`src/rtl/dfe_tap_adapt_ctrl.sv`:
```
// Sign-sign LMS adaptation controller for a two-tap DFE: correlates the error sign
// against the two previous decisions over fixed windows and steps the tap codes.
module dfe_tap_adapt_ctrl #(
    parameter int W          = 8,
    parameter int INIT0      = 0,
    parameter int INIT1      = 0,
    parameter int WMIN       = -128,
    parameter int WMAX       = 127,
    parameter int ACC_W      = 10,
    parameter int ACC_LEN    = 256,
    parameter int THR        = 16,
    parameter int STEP       = 1,
    parameter int SETTLE_CYC = 4,
    parameter int HOLD_WIN   = 4
) (
    input  logic                clk,
    input  logic                rstn,
    input  logic                en,
    input  logic                freeze,
    input  logic                data,
    input  logic                err,
    output logic signed [W-1:0] wtap0,
    output logic signed [W-1:0] wtap1,
    output logic                upd,
    output logic                converged,
    output logic                busy
);

    localparam int CNT_W = $clog2(ACC_LEN + SETTLE_CYC + 1);
    localparam int HW_W  = $clog2(HOLD_WIN + 1);

    localparam logic signed [W:0]       STEP_X = (W+1)'(STEP);
    localparam logic signed [W:0]       WMAX_X = (W+1)'(WMAX);
    localparam logic signed [W:0]       WMIN_X = (W+1)'(WMIN);
    localparam logic signed [ACC_W-1:0] THR_A  = ACC_W'(THR);
    localparam logic signed [ACC_W-1:0] NTHR_A = ACC_W'(-THR);
    localparam logic signed [ACC_W-1:0] ONE_A  = ACC_W'(1);
    localparam logic signed [ACC_W-1:0] MONE_A = ACC_W'(-1);
    localparam logic [CNT_W-1:0]        SETTLE_LAST = CNT_W'(SETTLE_CYC - 1);
    localparam logic [CNT_W-1:0]        ACC_LAST    = CNT_W'(ACC_LEN - 1);
    localparam logic [HW_W-1:0]         HW_MAX      = HW_W'(HOLD_WIN);
    localparam logic [HW_W-1:0]         HW_M1       = HW_W'(HOLD_WIN - 1);

    typedef enum logic [1:0] {IDLE, SETTLE, ACCUM, UPDATE} state_t;

    state_t                    state_q, state_d;
    logic [CNT_W-1:0]          cnt_q;
    logic [HW_W-1:0]           hold_q;
    logic signed [ACC_W-1:0]   acc0_q, acc1_q;
    logic                      d1_q, d2_q;
    logic                      p0, p1, last_settle, last_acc, changed;
    logic signed [W-1:0]       wn0, wn1;

    // Sum is formed one bit wider than the tap so the limit test cannot wrap.
    function automatic logic signed [W-1:0] adapt_tap(input logic signed [W-1:0] w,
                                                     input logic signed [ACC_W-1:0] acc);
        logic signed [W:0] s;
        s = {w[W-1], w};
        if (acc >= THR_A) begin
            s = s + STEP_X;
            if (s > WMAX_X) s = WMAX_X;
        end else if (acc <= NTHR_A) begin
            s = s - STEP_X;
            if (s < WMIN_X) s = WMIN_X;
        end
        return s[W-1:0];
    endfunction

    assign p0          = ~(err ^ d1_q);
    assign p1          = ~(err ^ d2_q);
    assign last_settle = (cnt_q == SETTLE_LAST);
    assign last_acc    = (cnt_q == ACC_LAST);
    assign wn0         = adapt_tap(wtap0, acc0_q);
    assign wn1         = adapt_tap(wtap1, acc1_q);
    assign changed     = (wn0 != wtap0) || (wn1 != wtap1);
    assign busy        = (state_q != IDLE);

    always_ff @(posedge clk or negedge rstn) begin
        if (!rstn) state_q <= IDLE;
        else       state_q <= state_d;
    end

    always_comb begin
        state_d = state_q;
        if (!en) begin
            state_d = IDLE;
        end else if (!freeze) begin
            case (state_q)
                IDLE:    state_d = SETTLE;
                SETTLE:  if (last_settle) state_d = ACCUM;
                ACCUM:   if (last_acc) state_d = UPDATE;
                UPDATE:  state_d = ACCUM;
                default: state_d = IDLE;
            endcase
        end
    end

    always_ff @(posedge clk or negedge rstn) begin
        if (!rstn) begin
            wtap0     <= W'(INIT0);
            wtap1     <= W'(INIT1);
            upd       <= 1'b0;
            converged <= 1'b0;
            cnt_q     <= '0;
            hold_q    <= '0;
            acc0_q    <= '0;
            acc1_q    <= '0;
            d1_q      <= 1'b0;
            d2_q      <= 1'b0;
        end else begin
            upd <= 1'b0;
            if (!en) begin
                cnt_q     <= '0;
                hold_q    <= '0;
                acc0_q    <= '0;
                acc1_q    <= '0;
                converged <= 1'b0;
            end else if (!freeze) begin
                d2_q <= d1_q;
                d1_q <= data;
                case (state_q)
                    IDLE: cnt_q <= '0;
                    SETTLE: begin
                        if (last_settle) begin
                            cnt_q  <= '0;
                            acc0_q <= '0;
                            acc1_q <= '0;
                        end else begin
                            cnt_q <= cnt_q + CNT_W'(1);
                        end
                    end
                    ACCUM: begin
                        acc0_q <= acc0_q + (p0 ? ONE_A : MONE_A);
                        acc1_q <= acc1_q + (p1 ? ONE_A : MONE_A);
                        cnt_q  <= last_acc ? '0 : cnt_q + CNT_W'(1);
                    end
                    UPDATE: begin
                        wtap0  <= wn0;
                        wtap1  <= wn1;
                        acc0_q <= '0;
                        acc1_q <= '0;
                        upd    <= changed;
                        if (changed) begin
                            hold_q    <= '0;
                            converged <= 1'b0;
                        end else begin
                            if (hold_q != HW_MAX) hold_q <= hold_q + HW_W'(1);
                            if (hold_q >= HW_M1) converged <= 1'b1;
                        end
                    end
                    default: cnt_q <= '0;
                endcase
            end
        end
    end

endmodule

```
`config.mk`:
```
export PLATFORM = asap7
export DESIGN_NAME = dfe_tap_adapt_ctrl
export DESIGN_NICKNAME = d
export VERILOG_FILES = /design/src/rtl/dfe_tap_adapt_ctrl.sv
export SDC_FILE = /design/constraint.sdc
export NUM_CORES = 1
export LEC_CHECK = 0
export BUFFER_PORTS_ARGS = -buffer_cell BUFx4_ASAP7_75t_R
export CORE_AREA = 1 1 12.8 13
export CORNER = BC
export CTS_BUF_LIST = BUFx16f_ASAP7_75t_R
export CTS_CLUSTER_SIZE = 25
export DETAILED_ROUTE_END_ITERATION = 16
export DIE_AREA = 0 0 13.8 14
export SLEW_MARGIN = 40
export SYNTH_ARGS = -nofsm -noshare
export SYNTH_HDL_FRONTEND = slang
export SYNTH_SLANG_ARGS = --single-unit
```
`constraint.sdc`:
```
# times in ps, capacitances in fF
create_clock -name clk -period 440 [get_ports clk]
set_input_delay 22 -clock clk [delete_from_list [all_inputs] [get_ports clk]]
set_output_delay 22 -clock clk [all_outputs]
set_load 3 [all_outputs]
```
==> flow_summary_export.csv <==
group,metric,value,unit
worst_setup_path,critPathLaunchType,"register",
final_layout,diodes,0,
floorplanning,die_area,193.2,um2
grt,grt_pass1_wl,1957,um
placed_design,placedCellCount,608,
route,dr.first_iter.drc_count,101,
placed_design,dp_slack,160.8,ps
route,num_vias,4597,
floorplanning,die_x,13.80,um
sta,fmax,3521,MHz
power,p_leak,36.87,nW
clock_network,cts_sinks,54,
power,p_seq_share,26.4,%
sta,fin_ws,156.0,ps
logic_synthesis,ys_ff_latch,54,
route,dr.pass1.iters,4,
placed_design,numPortBuffers,24,
clock_network,cts_setup_buffers,0,
power,power_density,13430,nW/um2
sta,hold_violations,0,
sta,finalSetupViolCount,0,
route,via_per_inst,7.475,
final_layout,nets,534,
sta,drv_slew,0,
floorplanning,rows,44,
logic_synthesis,synth_seq_area_share,32.63,%
power,power.switching,0.3898,mW
worst_setup_path,end_kind,"register",
route,wl_per_cell,1.919,um
grt,grt_max_degree,55,
job,maxCapViolCount,0,
worst_setup_path,cp.arrival,303,ps
route,routed_wl,1180,um
final_layout,utilization,48.81,%
final_layout,drive_above_1_share,24.48,%
route,antenna_left,0,
sta,tns,0,ps
status,status,"finished, final reports clean",
final_layout,finalNonFillerCells,615,
power,combPwrFrac,54.1,%
worst_setup_path,cp.required,459,ps
sta,period_share,64.55,%
sta,finalClockSkew,3.286,ps
sta,finalCriticalPeriod,284.0,ps
worst_setup_path,crit_type,"register to register",
logic_synthesis,syn-cell-area,62.74,um2
clock_network,cts_max_level,2,
route,drc_errors,0,
clock_network,cts_made_buffers,5,
final_layout,syn_to_final_growth,8.807,%
worst_setup_path,worstPathMaxFanout,11,
logic_synthesis,yosysUniqueCellTypes,43,
clock_network,cts_tree,"built",
logic_synthesis,synth_ff_type,"DFFASRHQNx1",
clock_network,cts_buffer_depth,2,
power,sw_frac_of_total,42.51,%
clock_network,cts_root_buf,"BUFx16f",
placed_design,hpwlAfterDp,812.9,um
power,p_int,0.5272,mW
placed_design,place_congestion,0.5333,
grt,grt_pass1_vias,4090,
floorplanning,coreArea,139.9,um2
grt,grt_overflow,0,
clock_network,ctsResizeCount,0,
logic_synthesis,syn_inst,483,
floorplanning,die_h,14,um
hold_path,hold_path_class,"primary input to asynchronous set/reset pin",
grt,grt_usage,7.632,%
clock_network,path_clk_slew,12,ps
logic_synthesis,async_flop_share,100.0,%
floorplanning,io-pin-count,25,
sta,relSlewSlack,53.71,%
sta,rsz0062_at_grt,"false",
clock_network,clock_latency,34,ps
logic_synthesis,avgSynthCellArea,0.1299,um2
floorplanning,initial_core_util,44.86,%
logic_synthesis,synth_warnings,1,
clock_network,cts_hold_buf,0,
sta,tightest_slew,148.1,ps
power,fin_total_pwr,0.9170,mW
power,p_clk_share,19.5,%
power,ir_drop,4.055,mV
-- final cells by class --
class | instances | area (um2)
clock buffer | 5 | 1.604
sequential | 54 | 20.47
tap | 88 | 2.566
clock inverter | 2 | 0.1312
multi-input combinational | 342 | 36.65
timing repair buffer | 24 | 2.449
inverter | 46 | 2.027
tie | 54 | 2.362
fill | 735 | 71.59
-- critical path, stage by stage, from the launching register on --
cell         delay, ps
DFFASRHQNx1         44
XNOR2x2             34
INVx1               29
AO21x1              27
OR4x1               27
AO21x1              15
OA21x2              14
FAx1                17
XNOR2x2             31
OAI21x1              9
OA21x2              19
-- per-stage QoR --
step	instance area (um2)	hold WS [ps]
after floorplan	65.06	5.097
after global placement	66.53	39.30
after detailed placement	66.53	40.04
after CTS	68.26	5.822
after global routing	68.26	3.833
final	68.26	2.536
-- kinds of logic after synthesis --
group | count (synthesis) | share of synthesized area [%]
buffers and inverters | 86 | 8.878
and+or+nand+nor | 168 | 26.63
adders and majority gates | 1 | 0.3254
other | 1 | 0.06972
xor gates and xnor gates | 10 | 2.556
DFF | 54 | 32.63
AOI/OAI and AO/OA | 163 | 28.91
-- layer usage --
metal	routed length [um]	vias to the layer above	GRT usage, %	part of all wire, %
M7	0	-	0	0
M6	0	0	0	0
M5	16	0	1.443	1.4
M4	71	17	1.830	6.0
M3	583	184	15.16	49
M2	509	2640	18.68	43
M1	-	1756	-	-
-- cell usage in the layout (no fill, tap or decap), types with 12 or more instances in the layout --
cell and count:
AND3x1 20, BUFx4 24, TIEHIx1 54, OR2x2 12, NOR2x1 22, OAI21x1 25, OA21x2 33, INVx1 45
NAND2x1 26, OR3x1 29, DFFASRHQNx1 54, AO21x1 49, AND2x2 14
-- cells in the mapped netlist (2+ instances only) --
cell type,number,area [um2]
XOR2x2,2,0.3208
AND4x2,2,0.2333
OA31x2,2,0.4374
AND2x2,14,1.225
OA21x2,33,3.368
BUFx4f,4,0.4666
INVx1,45,1.968
AND3x1,20,1.750
OR2x2,12,1.050
NOR3x1,6,0.9623
BUFx2,25,1.823
AOI22x1,8,1.166
AOI21x1,10,1.166
NAND2x1,26,2.274
OR3x2,2,0.2041
AO21x1,49,4.287
AO32x1,9,1.050
OR4x1,5,0.5103
AO22x1,4,0.5249
AO22x2,2,0.2916
XNOR2x2,8,1.283
OAI21x1,25,2.916
NOR2x1,22,1.925
BUFx3,6,0.5249
OA211x2,10,1.166
BUFx6f,5,0.7290
AO211x2,2,0.4666
OR5x1,7,0.8165
AND5x1,6,0.6998
AND4x1,11,1.123
AND5x2,4,1.166
OR3x1,29,2.537
OAI22x1,5,0.7290
DFFASRHQNx1,54,20.47
-- path summary, 6_finish.rpt --
kind,from,to,slack (ps),cells after the start
min in group clk,data,d1_q,6,2
setup / recovery,d2_q,acc1_q[7],156,10
hold / removal,rstn,wtap1[4],3,1
setup reg to reg,d2_q,acc1_q[7],156,10
hold reg to reg,converged,converged,40,1
max in group asynchronous,rstn,cnt_q[2],404,1
-- power by group through the flow --
stage          clock network, mW  registers, mW  logic [mW]
3_3_place_gp                   0          0.243       0.492
2_1_floorplan                  0          0.199       0.517
3_5_place_dp                   0          0.244       0.495
6_report                   0.179          0.242       0.496
5_1_grt                    0.187          0.247       0.518
4_1_cts                    0.181          0.242       0.496
-- registers in the layout (all words and copies together) (netlist names) --
signal / count
d2_q: 1
wtap0: 8
converged: 1
wtap1: 8
upd: 1
d1_q: 1
cnt_q: 9
state_q: 2
acc0_q: 10
hold_q: 3
acc1_q: 10
Power figures use the tool's default switching activity.
